===== src/rtl/staff_write_scheduler.sv =====
// Staff write scheduler: shares one staff-memory port between display reads, page clears and voice note writes.
// Latency: a port decision made in cycle N appears on the registered mem_* outputs in cycle N+1.
// Backpressure: a display read always wins the port; the clear sweep and voice writes hold and retry.
module staff_write_scheduler #(
  parameter int          NUM_VOICES = 5,
  parameter int          NUM_CELLS  = 64,
  parameter logic [11:0] NULL_ENTRY = 12'h0FF
) (
  input  logic                      clk_in,
  input  logic                      rst_in,
  input  logic                      cell_tick_in,
  input  logic [5:0]                current_cell_in,
  input  logic [NUM_VOICES-1:0]     note_start_in,
  input  logic [NUM_VOICES-1:0]     note_end_in,
  input  logic [8*NUM_VOICES-1:0]   note_in,
  input  logic [4*NUM_VOICES-1:0]   rhythm_in,
  input  logic                      rd_req_in,
  input  logic [8:0]                rd_addr_in,
  output logic                      rd_grant_out,
  output logic                      mem_en_out,
  output logic                      mem_we_out,
  output logic [8:0]                mem_addr_out,
  output logic [11:0]               mem_wdata_out,
  output logic                      clearing_out,
  output logic [7:0]                drop_count_out
);

  typedef enum logic {ST_CLEAR = 1'b0, ST_RUN = 1'b1} state_t;

  localparam logic [5:0] LAST_CELL  = 6'(NUM_CELLS - 1);
  localparam logic [2:0] LAST_VOICE = 3'(NUM_VOICES - 1);

  state_t                state_q, state_d;
  logic                  page_q, page_d, wrap;
  logic [NUM_VOICES-1:0] open_q, pend_q, start_page_q;
  logic [NUM_VOICES-1:0] pend_clr, load, drop_start, drop_end;
  logic [5:0]            start_cell_q  [NUM_VOICES];
  logic [5:0]            slot_cell_q   [NUM_VOICES];
  logic [7:0]            slot_note_q   [NUM_VOICES];
  logic [3:0]            slot_rhythm_q [NUM_VOICES];
  logic [5:0]            load_cell     [NUM_VOICES];
  logic [2:0]            ptr_q, ptr_d;
  logic [5:0]            clr_cell_q, clr_cell_d;
  logic [2:0]            clr_voice_q, clr_voice_d;
  logic                  found;
  logic [2:0]            gnt_idx;
  logic                  grant_d, en_d, we_d;
  logic [8:0]            addr_d;
  logic [11:0]           wdata_d;
  logic                  grant_q, en_q, we_q, clearing_q;
  logic [8:0]            addr_q;
  logic [11:0]           wdata_q;
  logic [7:0]            drop_q, drop_d;
  logic [4:0]            drop_inc;
  logic [8:0]            drop_sum;

  // A wrap of the cell counter flips the page and restarts the clear sweep.
  always_comb begin
    wrap   = cell_tick_in && (current_cell_in == 6'd0);
    page_d = page_q ^ wrap;
  end

  // Round-robin search: first pending voice at or after the pointer.
  always_comb begin
    int idx;
    logic [2:0] idx3;
    found   = 1'b0;
    gnt_idx = '0;
    idx     = 0;
    idx3    = '0;
    for (int k = 0; k < NUM_VOICES; k++) begin
      idx = int'(ptr_q) + k;
      if (idx >= NUM_VOICES) idx = idx - NUM_VOICES;
      idx3 = 3'(idx);
      if (!found && pend_q[idx3]) begin
        found   = 1'b1;
        gnt_idx = idx3;
      end
    end
  end

  // Port decision and FSM next state: read first, then clear sweep, then voice writes.
  always_comb begin
    state_d     = state_q;
    clr_cell_d  = clr_cell_q;
    clr_voice_d = clr_voice_q;
    ptr_d       = ptr_q;
    pend_clr    = '0;
    grant_d     = 1'b0;
    en_d        = 1'b0;
    we_d        = 1'b0;
    addr_d      = '0;
    wdata_d     = '0;
    if (rd_req_in) begin
      grant_d = 1'b1;
      en_d    = 1'b1;
      addr_d  = rd_addr_in;
    end else if (state_q == ST_CLEAR) begin
      en_d    = 1'b1;
      we_d    = 1'b1;
      addr_d  = {clr_cell_q, clr_voice_q};
      wdata_d = NULL_ENTRY;
      if (clr_voice_q == LAST_VOICE) begin
        clr_voice_d = '0;
        if (clr_cell_q == LAST_CELL) begin
          clr_cell_d = '0;
          state_d    = ST_RUN;
        end else begin
          clr_cell_d = clr_cell_q + 6'd1;
        end
      end else begin
        clr_voice_d = clr_voice_q + 3'd1;
      end
    end else if (found) begin
      en_d              = 1'b1;
      we_d              = 1'b1;
      addr_d            = {slot_cell_q[gnt_idx], gnt_idx};
      wdata_d           = {slot_rhythm_q[gnt_idx], slot_note_q[gnt_idx]};
      pend_clr[gnt_idx] = 1'b1;
      ptr_d             = (gnt_idx == LAST_VOICE) ? 3'd0 : gnt_idx + 3'd1;
    end
    // The decision above still issues; only the sweep state is restarted.
    if (wrap) begin
      state_d     = ST_CLEAR;
      clr_cell_d  = '0;
      clr_voice_d = '0;
    end
  end

  // Note-end loads and lost-note accounting; an end is resolved before a same-cycle start.
  always_comb begin
    load       = '0;
    drop_end   = '0;
    drop_start = '0;
    drop_inc   = '0;
    for (int i = 0; i < NUM_VOICES; i++) begin
      load[i]       = note_end_in[i] & open_q[i] & (rhythm_in[4*i +: 4] != 4'd0);
      drop_end[i]   = load[i] & pend_q[i] & ~pend_clr[i];
      drop_start[i] = note_start_in[i] & open_q[i] & ~note_end_in[i];
      load_cell[i]  = (start_page_q[i] == page_d) ? start_cell_q[i] : 6'd0;
      drop_inc      = drop_inc + 5'(drop_end[i]) + 5'(drop_start[i]);
    end
    drop_sum = {1'b0, drop_q} + 9'(drop_inc);
    drop_d   = (drop_sum > 9'd255) ? 8'hFF : drop_sum[7:0];
  end

  // Control state: FSM, page bit, pointer, sweep counter, drop counter.
  always_ff @(posedge clk_in) begin
    if (rst_in) begin
      state_q     <= ST_CLEAR;
      page_q      <= 1'b0;
      ptr_q       <= '0;
      clr_cell_q  <= '0;
      clr_voice_q <= '0;
      drop_q      <= '0;
    end else begin
      state_q     <= state_d;
      page_q      <= page_d;
      ptr_q       <= ptr_d;
      clr_cell_q  <= clr_cell_d;
      clr_voice_q <= clr_voice_d;
      drop_q      <= drop_d;
    end
  end

  // Per-voice start latches, open flags and pending write slots.
  always_ff @(posedge clk_in) begin
    if (rst_in) begin
      open_q       <= '0;
      pend_q       <= '0;
      start_page_q <= '0;
      for (int i = 0; i < NUM_VOICES; i++) begin
        start_cell_q[i]  <= '0;
        slot_cell_q[i]   <= '0;
        slot_note_q[i]   <= '0;
        slot_rhythm_q[i] <= '0;
      end
    end else begin
      open_q <= note_start_in | (open_q & ~note_end_in);
      pend_q <= load | (pend_q & ~pend_clr);
      for (int i = 0; i < NUM_VOICES; i++) begin
        if (note_start_in[i]) begin
          start_cell_q[i] <= current_cell_in;
          start_page_q[i] <= page_d;
        end
        if (load[i]) begin
          slot_cell_q[i]   <= load_cell[i];
          slot_note_q[i]   <= note_in[8*i +: 8];
          slot_rhythm_q[i] <= rhythm_in[4*i +: 4];
        end
      end
    end
  end

  // Registered memory port; clearing_out is aligned with the sweep writes it flags.
  always_ff @(posedge clk_in) begin
    if (rst_in) begin
      grant_q    <= 1'b0;
      en_q       <= 1'b0;
      we_q       <= 1'b0;
      addr_q     <= '0;
      wdata_q    <= '0;
      clearing_q <= 1'b0;
    end else begin
      grant_q    <= grant_d;
      en_q       <= en_d;
      we_q       <= we_d;
      addr_q     <= addr_d;
      wdata_q    <= wdata_d;
      clearing_q <= (state_q == ST_CLEAR);
    end
  end

  assign rd_grant_out   = grant_q;
  assign mem_en_out     = en_q;
  assign mem_we_out     = we_q;
  assign mem_addr_out   = addr_q;
  assign mem_wdata_out  = wdata_q;
  assign clearing_out   = clearing_q;
  assign drop_count_out = drop_q;

endmodule


===== config.mk =====
export PLATFORM = asap7
export DESIGN_NAME = staff_write_scheduler
export DESIGN_NICKNAME = d
export VERILOG_FILES = /design/src/rtl/staff_write_scheduler.sv
export SDC_FILE = /design/constraint.sdc
export NUM_CORES = 1
export LEC_CHECK = 0
export BUFFER_PORTS_ARGS = -buffer_cell BUFx2_ASAP7_75t_R
export CORE_ASPECT_RATIO = 1.2
export CORE_MARGIN = 2
export CORE_UTILIZATION = 60
export CORNER = BC
export DETAILED_ROUTE_END_ITERATION = 8
export PLACE_DENSITY = 0.83
export SETUP_SLACK_MARGIN = 30.0
export SYNTH_ARGS = -nofsm -noshare
export SYNTH_HDL_FRONTEND = slang
export SYNTH_SLANG_ARGS = --single-unit

===== constraint.sdc =====
# times in ps, capacitances in fF
create_clock -name clk_in -period 1600 [get_ports clk_in]
set_clock_uncertainty 20 [all_clocks]
set_input_delay 80 -clock clk_in [delete_from_list [all_inputs] [get_ports clk_in]]
set_output_delay 80 -clock clk_in [all_outputs]
set_load 2 [all_outputs]

==> After elaboration in Yosys (flattened, before gate mapping) <==
Memory sizes are Yosys's and may differ from the RTL's. A register that Yosys moved wholly into a read port is not among the register bits.
Cells that the tools add are included.
{ "op_classes": {"bitwise": 70, "mux": 103, "order_cmp": 13, "add_sub_neg": 22, "n_eq_ne": 8, "reduce_logical": 22} }
{ "ops": {"columns": ["operator", "count"], "rows": [
  ["$mux 6", 16],
  ["$mux 8", 8],
  ["$mux 1", 50],
  ["$mux 3", 12],
  ["$and 1x1->1", 30],
  ["$mux 9", 3],
  ["$add 5x1->5", 5],
  ["$lt 3x4->1 const B", 6],
  ["$mux 4", 5],
  ["$or 1x1->1", 20],
  ["$reduce_bool 4->1", 5],
  ["$ge 4x3->1 const B", 4],
  ["$bmux 1 s3", 5],
  ["$mux 5", 3],
  ["$sub 3x3->3 const B", 5],
  ["$not 1->1", 13],
  ["$and 5x5->5", 2],
  ["$not 5->5", 2],
  ["$or 5x5->5", 2],
  ["$add 8x5->9", 1],
  ["$gt 9x8->1 const B", 1],
  ["$add 3x2->4 const B", 2],
  ["$add 3x1->3 const B", 2],
  ["$add 6x1->6 const B", 1],
  ["other kinds (20)", 35]
]} }
{ "word_totals": {"word_cells": 261, "n_memories": 4, "ramBits": 120, "in_bits": 89, "output_inout_bits": 33, "regBits": 58} }
{ "memory_table": {"columns": ["name", "words", "width", "rd", "rd_ports_with_merged_regs", "wr", "line_no", "rtl"], "rows": [
  ["slot_note_q", 5, 8, 1, 0, 5, "39", "logic [7:0] slot_note_q [NUM_VOICES];"],
  ["slot_cell_q", 5, 6, 1, 0, 5, "38", "logic [5:0] slot_cell_q [NUM_VOICES];"],
  ["start_cell_q", 5, 6, 5, 0, 5, "37", "logic [5:0] start_cell_q [NUM_VOICES];"],
  ["slot_rhythm_q", 5, 4, 1, 1, 5, "40", "logic [3:0] slot_rhythm_q [NUM_VOICES];"]
]} }

==> Logic depth before layout (Yosys ltp) <==
Gate-level depths: netlist (run 1).
{ "depth": {"ltp_word": 38, "mapped_depth": 28, "depth_no_buf": 23} }

==> Worst setup path before layout (run 1) <==
OpenSTA, ideal clock, no wires.
{ "synth_path": {"kind": "flip-flop to flip-flop", "from": "register ptr_q[0]", "to": "register drop_q[0], in the netlist drop_count_out[0]", "setup_time_ps": 13.9, "slack_ps": 952.8, "t_arrival_ps": 613.4, "path_buffers": 3, "t_required_ps": 1566.1, "synth_period_minus_slack_ps": 647.2, "path_stages_with_launch": 27, "path_cell_list": "DFFHQNx1 -> INVx2 -> BUFx3 -> OA31x2 -> AND4x1 -> OA21x2 -> AND5x1 -> OAI21x1 -> NAND2x2 -> BUFx3 -> AO31x2 -> NOR2x1 -> FAx1 -> INVx1 -> FAx1 -> INVx1 -> FAx1 -> FAx1 -> INVx1 -> FAx1 -> MAJx2 -> MAJx2 -> NAND2x1 -> OR2x2 -> OR3x1 -> BUFx2 -> AOI21x1"} }
{ "synth_via": {"elab_chain_len": 38, "elab_cells_between_ends": 77, "classes_between": "add/sub: 19; order compare: 8; mux: 31; bitwise: 10; reduce/logical: 9"} }
{ "synth_rtl": {"columns": ["element", "line_no", "rtl"], "rows": [
  ["start: declaration", "42", "logic [2:0] ptr_q, ptr_d;"],
  ["start signal: assignment", "159", "ptr_q <= ptr_d;"],
  ["branches (longest 21 deep; another with $add 3x1->4)", null, null],
  ["$mux 5 *", "114", "end else if (found) begin"],
  ["$mux 5 *", "98", "end else if (state_q == ST_CLEAR) begin"],
  ["$mux 5 *", "94", "if (rd_req_in) begin"],
  ["$not 1->1", "138", "drop_end[i] = load[i] & pend_q[i] & ~pend_clr[i];"],
  ["$and 1x1->1", "138", null],
  ["$add 1x1->2", "141", "drop_inc = drop_inc + 5'(drop_end[i]) + 5'(drop_start[i]);"],
  ["$add 2x1->3", "141", null],
  ["$add 3x1->4", "141", null],
  ["$add 4x1->5", "141", null],
  ["$add 5x1->5 (3 in a row)", "141", null],
  ["$add 5x1->5 * (2 in a row)", "141", null],
  ["$add 8x5->9 *", "143", "drop_sum = {1'b0, drop_q} + 9'(drop_inc);"],
  ["$gt 9x8->1", "144", "drop_d = (drop_sum > 9'd255) ? 8'hFF : drop_sum[7:0];"],
  ["$mux 8 *", "144", null],
  ["end signal: assignment", "162", "drop_q <= drop_d;"],
  ["end: declaration", "53", "logic [7:0] drop_q, drop_d;"]
]} }
Mark *: on every way between the ends. The select of a mux whose other input is x is not followed.
A chain may end at the register's enable or synchronous reset.

==> Final worst setup path (run 1) <==
{ "layout_path": {"from": "register ptr_q[1]", "to": "register drop_q[1], in the netlist drop_count_out[1]"} }
The elaborated chain is that of the path after synthesis.

==> results of run 1 <==
-- flip-flops by register name (all words and copies together), names as in the netlist --
signal and cells:
mem_wdata_out 12, open_q 5, mem_addr_out 9, start_page_q 5, clr_cell_q 6, slot_cell_q 30, start_cell_q 30, ptr_q 3
mem_we_out 1, mem_en_out 1, page_q 1, state_q 1, slot_note_q 40, pend_q 5, rd_grant_out 1, drop_count_out 8
clearing_out 1, slot_rhythm_q 20, clr_voice_q 3
-- logic make-up (layout without fill, tap and decap cells) --
| group | after synthesis | in the layout | synth area share, % |
|---|---|---|---|
| AO/OA/AOI/OAI | 297 | 297 | 28.4 |
| XOR/XNOR | 17 | 17 | 2.01 |
| adder cells (fa/ha/maj) | 10 | 10 | 1.39 |
| buffers and inverters | 173 | 248 | 7.85 |
| flip-flops | 182 | 182 | 38.9 |
| AND/OR/NAND/NOR | 325 | 325 | 21.5 |
-- cell usage in the layout (no fill, tap or decap), types with 18 or more instances in the layout --
cell type  synthesis  layout
DFFHQNx1         182     182
BUFx2             62     122
NAND2x1          104     104
INVx1             91      90
OA211x2           74      74
AO21x1            46      46
NOR2x1            45      45
AND2x2            43      43
AND3x1            42      42
OA21x2            40      40
OR3x1             36      36
OAI22x1           30      30
OAI21x1           25      25
AOI211x1          22      22
OR2x2             18      18
-- worst min path at each step --
stage / from / endpoint / slack [ps]
6_report: start_cell_q[0][10] / slot_cell_q[1][4] / 14
3_3_place_gp: slot_cell_q[2][3] / slot_cell_q[2][3] / 15
3_5_place_dp: start_cell_q[0][6] / slot_cell_q[1][0] / 15
5_1_grt: note_in[24] / slot_note_q[3][0] / 12
2_1_floorplan: slot_cell_q[2][0] / slot_cell_q[2][0] / 14
4_1_cts: start_cell_q[0][10] / slot_cell_q[1][4] / 13
-- cell type report --
cell class / count / area (sq um) / share of cell area [%]
clock buffer: 24 / 5.42 / 3.63
clock inverter: 8 / 1.79 / 1.20
inverter: 93 / 4.14 / 2.77
multi-input combinational: 649 / 72.7 / 48.6
sequential: 182 / 53.1 / 35.5
tap: 120 / 3.50 / 2.34
timing repair buffer: 123 / 9.00 / 6.01
-- where the power goes --
| part | internal (uW) | switching, uW |
|---|---|---|
| clock network | 101 | 72.7 |
| logic | 33.4 | 36.5 |
| registers | 181 | 6.91 |
-- layer usage --
layer	part of all wire (%)	wire, um	vias to the layer above
M1	-	-	3589
M2	37	1050	5051
M3	48	1370	593
M4	11	304	96
M5	4.3	121	0
M6	0	0	0
M7	0	0	-
-- per-stage QoR --
step | hold slack (ps) | setup slack (ps) | util, %
6_report | 14.1 | 759 | 67.6
5_1_grt | 12.1 | 736 | 67.6
4_1_cts | 13.4 | 772 | 67.6
3_5_place_dp | 15.1 | 784 | 64.3
3_3_place_gp | 15.2 | 797 | 64.3
2_1_floorplan | 14.0 | 953 | -
==> impl_results.md, run 1 <==
- Crit. End Element: flip-flop
- Placed Instances: between 1000 and 1500
- Synth area leaders: DFFHQNx1, NAND2x1, OA211x2, BUFx2, OAI22x1
- Remaining global-route overflow: 0
- Reg2reg path depth: 23
- Fin nets: ~1200
- Tcrit/Tclk final: 52.5%
- # DRC: 0
- Port Buf Inserts: 121
- Syn_nets: between 1000 and 1500
- Worst path cell trace: INVx1 > OA211x2 > OA21x2 > OR2x2 > OR4x1 > AND3x1 > NAND2x2 > AO31x2 > NOR2x1 > FAx1 > INVx1 > FAx1 > INVx1 > FAx1 > FAx1 > INVx1 > FAx1 > MAJx2 > MAJx2 > NAND2x1 > OR2x2 > OR3x1 > AOI21x1
- Antenna-violating nets left: 0
- Fmax: roughly 1.2 GHz
- Setup TNS: 0 ps
- Max Slew Vio Count: 0
- Flop-to-flop setup slack: between 700 and 800 ps
- WL per Instance: approximately 2.4 um
- Die width: ~18 um
- RSZ-0062 raised after global routing: no
- Number of cells on the critical path: 23
- Num Clock Sinks: 182
- First-pass GRT wire length: roughly 4400 um
- DP Area: around 140 sq um
- Synth-to-Final Area Change: 9.63%
- Final Total Pwr: between 400 and 500 uW
- Post-synth cell types: 45
- Core footprint: approximately 220 sq um
- Yosys warns: 10
- Hold depth: 1
- Worst-margin pin slew: approximately 220 ps
- Delay-heaviest family, CP: simple AND/OR/NAND/NOR gates
- Share of cells above drive strength 1: between 30 and 40%
- Crit-path max cell delay: 84 ps
- Post-synthesis sequential area ratio: roughly two fifths
- Die Height: approximately 21 um
- Vias in the first global route: ~8300
- Worst-path clk slew: around 14 ps
- Most frequent cell after synthesis: DFFHQNx1
- Total GRT Usage: under 10%
- H-tree depth: 4
- Placement row count: 60
- GR peak layer: M2
- Worst Path Buf+Inv: 4
- Synth top area share: between 30% and 40%
- Antenna cell count: 0
- CTS tree: done
- Setup CP Type: flip-flop to flip-flop
- FF+latch count, synth: ~180
- Slew headroom: 30.8%
- Hold Path Class: flip-flop to flip-flop
- Leakage power: ~0.092 uW
- Critical Path Start: ptr_q[1]
- Final Hold Viols: 0
- CTS Buffer Depth: 2
- CP Data Arrival Time: 870 ps
- Slowest cell on crit path: DFFHQNx1
- RD Place Congestion: 0.580
- CP endpoint: drop_count_out[1]
- Most used DFF post-synth: DFFHQNx1
- Worst setup SP type: flip-flop
- CTS Root Cell: BUFx4
- Final Non-Filler Cells: ~1200
- WL final: roughly 2800 um
- Pwr Density: about 2900 nW/um^2
- Vias per std cell: around 7.8
- Post-CTS Hold Buffers: 0
- CTS resizes: 0
- DR pass1 iterations: 4
- CTS Buf Count: 17
- Area of the die: 365 sq um
- MaxCap Viol Count: 0
- Initial Utilization: between 60% and 70%
- Synth Cell Area: 136 sq um
- Dpl hpwl: roughly 2100 um
- Fin area: between 100 and 150 sq um
- Final min period: 841 ps
- Worst EP required: ~1600 ps
- Top post-synthesis cells by count: DFFHQNx1, NAND2x1, INVx1
- Fraction of registers with async set/reset: 0%
- Initial DRC Count: about 300
- M2 GRT Util: 20.7%
- Peak supply drop: around 1.5 mV
- Most frequent CP cell: FAx1
- # IOs: approximately 120
- Fill count: around 1100
- M4 GRT Util: 3.18%
- Worst-path fanout max: 28
- Final setup fails: 0
- Clock Latency Late Sink: 64 ps
- Cells after synthesis: about 1000
- R2r startpoint: ptr_q[1]
- DR vias: a little over 9000
- Leading area contributor after synthesis: DFFHQNx1
- Largest net degree at the start of global routing: 66
- GRT M3 Usage: a little under a fifth
- Synthesized area per cell: 0.136 sq um
- Status: completed
- Setup Buffers After CTS: 0
- Reg-to-Reg End: drop_count_out[1]
No activity file was read; power rests on OpenSTA's default activity.
==> inputs of run 2 (changes only) <==
--- a/config.mk
+++ b/config.mk
@@ -8,10 +8,10 @@
 export BUFFER_PORTS_ARGS = -buffer_cell BUFx2_ASAP7_75t_R
 export CORE_ASPECT_RATIO = 1.2
 export CORE_MARGIN = 2
-export CORE_UTILIZATION = 60
+export CORE_UTILIZATION = 59
 export CORNER = BC
 export DETAILED_ROUTE_END_ITERATION = 8
-export PLACE_DENSITY = 0.83
+export PLACE_DENSITY = 0.82
 export SETUP_SLACK_MARGIN = 30.0
 export SYNTH_ARGS = -nofsm -noshare
 export SYNTH_HDL_FRONTEND = slang
==> constraint.sdc (replaced) <==
# times in ps, capacitances in fF
create_clock -name clk_in -period 840 [get_ports clk_in]
set_clock_uncertainty 20 [all_clocks]
set_input_delay 42 -clock clk_in [delete_from_list [all_inputs] [get_ports clk_in]]
set_output_delay 42 -clock clk_in [all_outputs]
set_load 2 [all_outputs]
==> impl_results.md, run 2 (synthesis gave the netlist of run 1 again) <==
- Status: completed
- RD Place Congestion: between 0.5 and 0.6
- DP Area: roughly 140 sq um
- R2r startpoint: ptr_q[0]
- # DRC: 0
- CTS tree: done
- Share of cells above drive strength 1: about 46%
- RSZ-0062 raised after global routing: no
- CP Data Arrival Time: between 700 and 800 ps
- DR vias: between 10000 and 15000
- Hold wc startpoint: note_start_in[4]
- Placement row count: 61
- Reg with most FFs: slot_note_q
- Worst setup SP type: flip-flop
- Worst EP required: 870 ps
- H-tree depth: 4
- Crit. End Element: flip-flop
- Final min period: between 700 and 800 ps
- Critical Path Start: ptr_q[0]
- Commonest non-fill, non-tap cell in the layout: BUFx2
- Slew headroom: approximately two fifths
- Setup TNS: 0 ps
- Core footprint: 228 sq um
- MaxCap Viol Count: 0
- WL final: ~3200 um
- Hold Path Class: primary input to flip-flop
- CTS Root Cell: BUFx4
- Final Hold Viols: 0
- CTS Buffer Depth: 2
- Fin nets: between 1000 and 1500
- Num Clock Sinks: 182
- Most frequent cells in the layout: BUFx2, DFFHQNx1, NAND2x1
- Remaining global-route overflow: 0
- Pwr Density: 4990 nW/um^2
- Clock Latency Late Sink: between 60 and 70 ps
- Synth-to-Final Area Change: 19.9%
- Vias in the first global route: approximately 9600
- Dpl hpwl: ~2100 um
- Initial Utilization: roughly three fifths
- DR pass1 iterations: 4
- Leakage power: ~0.1 uW
- Worst-path fanout max: 28
- Largest net degree at the start of global routing: 90
- Max FFs per register: 40
- # IOs: approximately 120
- Worst-margin pin slew: 190 ps
- Peak supply drop: between 2 and 2.5 mV
- Setup CP Type: flip-flop to flip-flop
- Vias per std cell: 7.39
- Worst-path clk slew: between 10 and 15 ps
- Antenna cell count: 0
- Port Buf Inserts: about 120
- Tcrit/Tclk final: 88.1%
- First-pass GRT wire length: 4940 um
- Fmax: about 1.4 GHz
- Area of the die: between 300 and 400 sq um
- Initial DRC Count: 237
- Die width: around 18 um
- Top Registers: slot_note_q x40, slot_cell_q x30, start_cell_q x30
- CTS resizes: 0
- Antenna-violating nets left: 0
- Fin area: roughly 160 sq um
- Die Height: roughly 21 um
- CTS Buf Count: 17
- Total GRT Usage: 10.2%
- Max Slew Vio Count: 0
- WL per Instance: approximately 2.3 um
- Final setup fails: 0
-- run 2: changes by cell type in the layout (fill, tap and decap cells not counted), sizes merged --
| cell | change |
|---|---|
| BUF | +210 |
| CKINVDC | -3 |
| INV | +1 |
-- run 2: path summary, 6_finish.rpt --
kind                         end  slack [ps]  cells after the start
max            drop_count_out[2]         100                     24
min          start_cell_q[0][25]           3                      3
max reg2reg    drop_count_out[2]         100                     24
min reg2reg    slot_cell_q[1][1]          14                      1
-- run 2: power breakdown --
| part | switching [uW] | internal (uW) |
|---|---|---|
| Sequential | 13.2 | 346 |
| Combinational | 77.1 | 78.6 |
| Clock | 128 | 174 |
-- run 2: repair_timing --
action | in CTS | in global routing
endpoints found under the hold margin | 118 | 13
setup buffers | 0 | 0
hold buffers | 190 | 13
-- run 2: cell type report --
class                      instances  area, sq um
clock buffer                      26         5.12
clock inverter                     6        0.802
fill                             981         64.1
inverter                          93         4.14
multi-input combinational        649         72.7
sequential                       182         53.1
tap                              122         3.56
timing repair buffer             331         24.2
-- run 2: routing by layer --
metal	routed length, um	GRT usage (%)
M4	347	3.25
M5	113	3.10
M6	0	0
M7	0	0
M2	1120	21.9
M3	1620	21.1
-- run 2: through the flow --
step                cells  hold slack (ps)  total power (uW)  util [%]  setup slack [ps]
floorplan            1004             14.0               477         -               193
global placement     1174             15.1               499      62.7               122
detailed placement   1174             15.6               500      62.7               112
CTS                  1396           0.0488               813      71.4               106
global route         1409            0.104               833      71.8              68.5
finish               1409             2.50               817      71.8              99.8
-- run 2: worst max-delay path, stage by stage, from the launching register on --
cell and delay, ps:
DFFHQNx1 92, INVx2 40, NAND2x1 30, OA211x2 29, OA21x2 22, AND3x2 31, OAI21x1 11, BUFx3 31
NAND2x2 16, AO31x2 20, NOR2x1 12, FAx1 42, INVx1 13, FAx1 37, INVx1 15, FAx1 51
FAx1 27, INVx1 13, FAx1 29, MAJx2 28, MAJx2 20, NAND2x1 10, OR2x2 22, OR3x1 40
AOI21x1 13
==> inputs of run 3 (changes only) <==
--- a/config.mk
+++ b/config.mk
@@ -6,12 +6,14 @@
 export NUM_CORES = 1
 export LEC_CHECK = 0
 export BUFFER_PORTS_ARGS = -buffer_cell BUFx2_ASAP7_75t_R
+export CELL_PAD_IN_SITES_DETAIL_PLACEMENT = 1
+export CELL_PAD_IN_SITES_GLOBAL_PLACEMENT = 1
 export CORE_ASPECT_RATIO = 1.2
 export CORE_MARGIN = 2
-export CORE_UTILIZATION = 59
+export CORE_UTILIZATION = 47
 export CORNER = BC
 export DETAILED_ROUTE_END_ITERATION = 8
-export PLACE_DENSITY = 0.82
+export PLACE_DENSITY_LB_ADDON = 0.1
 export SETUP_SLACK_MARGIN = 30.0
 export SYNTH_ARGS = -nofsm -noshare
 export SYNTH_HDL_FRONTEND = slang
==> impl_results.md, run 3 (synthesis gave the netlist of run 1 again) <==
- Status: completed
- Peak supply drop: around 1.7 mV
- Top Registers: slot_note_q x40, slot_cell_q x30, start_cell_q x30
- Worst EP required: slightly below 900 ps
- Pwr Density: 5170 nW/um^2
- Crit. End Element: flip-flop
- DR vias: 10400
- Flop-to-flop setup slack: 103 ps
- Setup TNS: 0 ps
- Commonest non-fill, non-tap cell in the layout: BUFx2
- Worst-path fanout max: 20
- Fin nets: roughly 1400
- Setup Buffers After CTS: 0
- Final min period: approximately 740 ps
- CTS resizes: 0
- Antenna-violating nets left: 0
- Vias per std cell: about 7
- H-tree depth: 4
- Max Slew Vio Count: 0
- Vias in the first global route: between 9000 and 10000
- Hold wc startpoint: note_start_in[2]
- Initial DRC Count: 225
- Clock Latency Late Sink: 65 ps
- DR pass1 iterations: 5
- Dpl hpwl: roughly 2400 um
- First-pass GRT wire length: between 5000 and 6000 um
- RD Place Congestion: 0.603
- Placement row count: 68
- Leakage power: about 0.10 uW
- CTS tree: done
- M3 routed WL: around 1700 um
- R2r startpoint: ptr_q[2]
- # IOs: 122
- Max FFs per register: 40
- Reg with most FFs: slot_note_q
- CTS Buf Count: 17
- Synth-to-Final Area Change: 23.3%
- Post-CTS Hold Buffers: roughly 210
- # DRC: 0
- WL final: roughly 3600 um
- Tcrit/Tclk final: ~90%
- Fmax: 1.36 GHz
- WL per Instance: about 2.4 um
- Die width: between 15 and 20 um
- Setup CP Type: flip-flop to flip-flop
- Top routing layer in use: M5
- Routed M4 length: 259 um
- Initial Utilization: roughly 48%
- Final setup fails: 0
- Area of the die: between 400 and 500 sq um
- CTS Buffer Depth: 2
- Critical Path Start: ptr_q[2]
- Final Hold Viols: 0
- Most frequent cells in the layout: BUFx2, DFFHQNx1, NAND2x1
- Num Clock Sinks: between 150 and 200
- Total GRT Usage: a little under a tenth
- Core footprint: ~280 sq um
- DP Area: 144 sq um
- RSZ-0062 raised after global routing: no
- Share of cells above drive strength 1: a little under half
- CP Data Arrival Time: approximately 770 ps
- Die Height: 22.7 um
- CTS Root Cell: BUFx4
- Worst-path clk slew: between 10 and 15 ps
- DRT M2 WL: about 1400 um
- Worst-margin pin slew: between 150 and 200 ps
- Worst setup SP type: flip-flop
- Slew headroom: ~40%
- Remaining global-route overflow: 0
- Hold Path Class: primary input to flip-flop
- MaxCap Viol Count: 0
- Fin area: about 170 sq um
- Port Buf Inserts: 121
- Largest net degree at the start of global routing: 64
- Antenna cell count: 0
-- run 3: cell count changes in the layout (fill, tap and decap cells not counted) --
cell / before / now
BUFx12: 4 / 0
BUFx2: 326 / 351
BUFx24: 1 / 5
BUFx3: 7 / 10
BUFx4f: 2 / 0
CKINVDCx5p33: 0 / 3
CKINVDCx6p67: 1 / 2
CKINVDCx8: 0 / 1
INVx3: 2 / 1
INVx5: 3 / 0
INVx6: 0 / 2
INVx8: 0 / 1
-- run 3: through the flow --
step	hold slack, ps	util (%)	setup WS [ps]	cells	total power (uW)
final	2.39	59.1	103	1453	870
after detailed placement	15.5	50.4	113	1191	502
after floorplan	14.0	-	193	1004	477
after global placement	15.1	50.4	117	1191	502
after CTS	0.102	58.7	107	1434	868
after global routing	0.238	59.1	78.0	1453	888
-- run 3: final cells by class --
| class | count | area [sq um] |
|---|---|---|
| fillers | 2057 | 116 |
| multi-input cells | 649 | 72.7 |
| clock buffers | 22 | 5.55 |
| repair buffers | 361 | 26.5 |
| inverters | 93 | 4.14 |
| flip-flops and latches | 182 | 53.1 |
| clock inverters | 10 | 2.43 |
| well taps | 136 | 3.97 |
-- run 3: power breakdown --
part / internal, uW / leakage (uW) / total [uW] / switching [uW]
sequential: 345 / 0.0296 / 358 / 13.1
combinational: 80.5 / 0.0682 / 159 / 78.3
clock: 203 / 0.00652 / 353 / 150
-- run 3: worst max-delay path, stage by stage (launching register included) --
cell and delay [ps]:
DFFHQNx1 88, INVx4 28, OA211x2 31, OR4x1 30, OA21x2 25, OR4x1 30
AND3x1 21, NAND2x2 37, AO31x2 28, NOR2x1 12, FAx1 44, INVx1 14
FAx1 37, INVx1 15, FAx1 50, FAx1 27, INVx1 13, FAx1 30
MAJx2 28, MAJx2 20, NAND2x1 9, OR2x2 21, OR3x1 39, AOI21x1 13
-- run 3: path summary, 6_finish.rpt --
path / depth (start not counted) / endpoint
max reg2reg: 23 / drop_count_out[1]
min reg2reg: 1 / slot_cell_q[0][0]
max: 23 / drop_count_out[1]
min: 3 / start_cell_q[0][14]
-- run 3: layer usage --
| layer | vias to the layer above | GRT usage [%] |
|---|---|---|
| M1 | 4065 | - |
| M2 | 5793 | 21.7 |
| M3 | 479 | 19.2 |
| M4 | 96 | 2.45 |
| M5 | 0 | 2.77 |
| M6 | 0 | 0 |
| M7 | - | 0 |
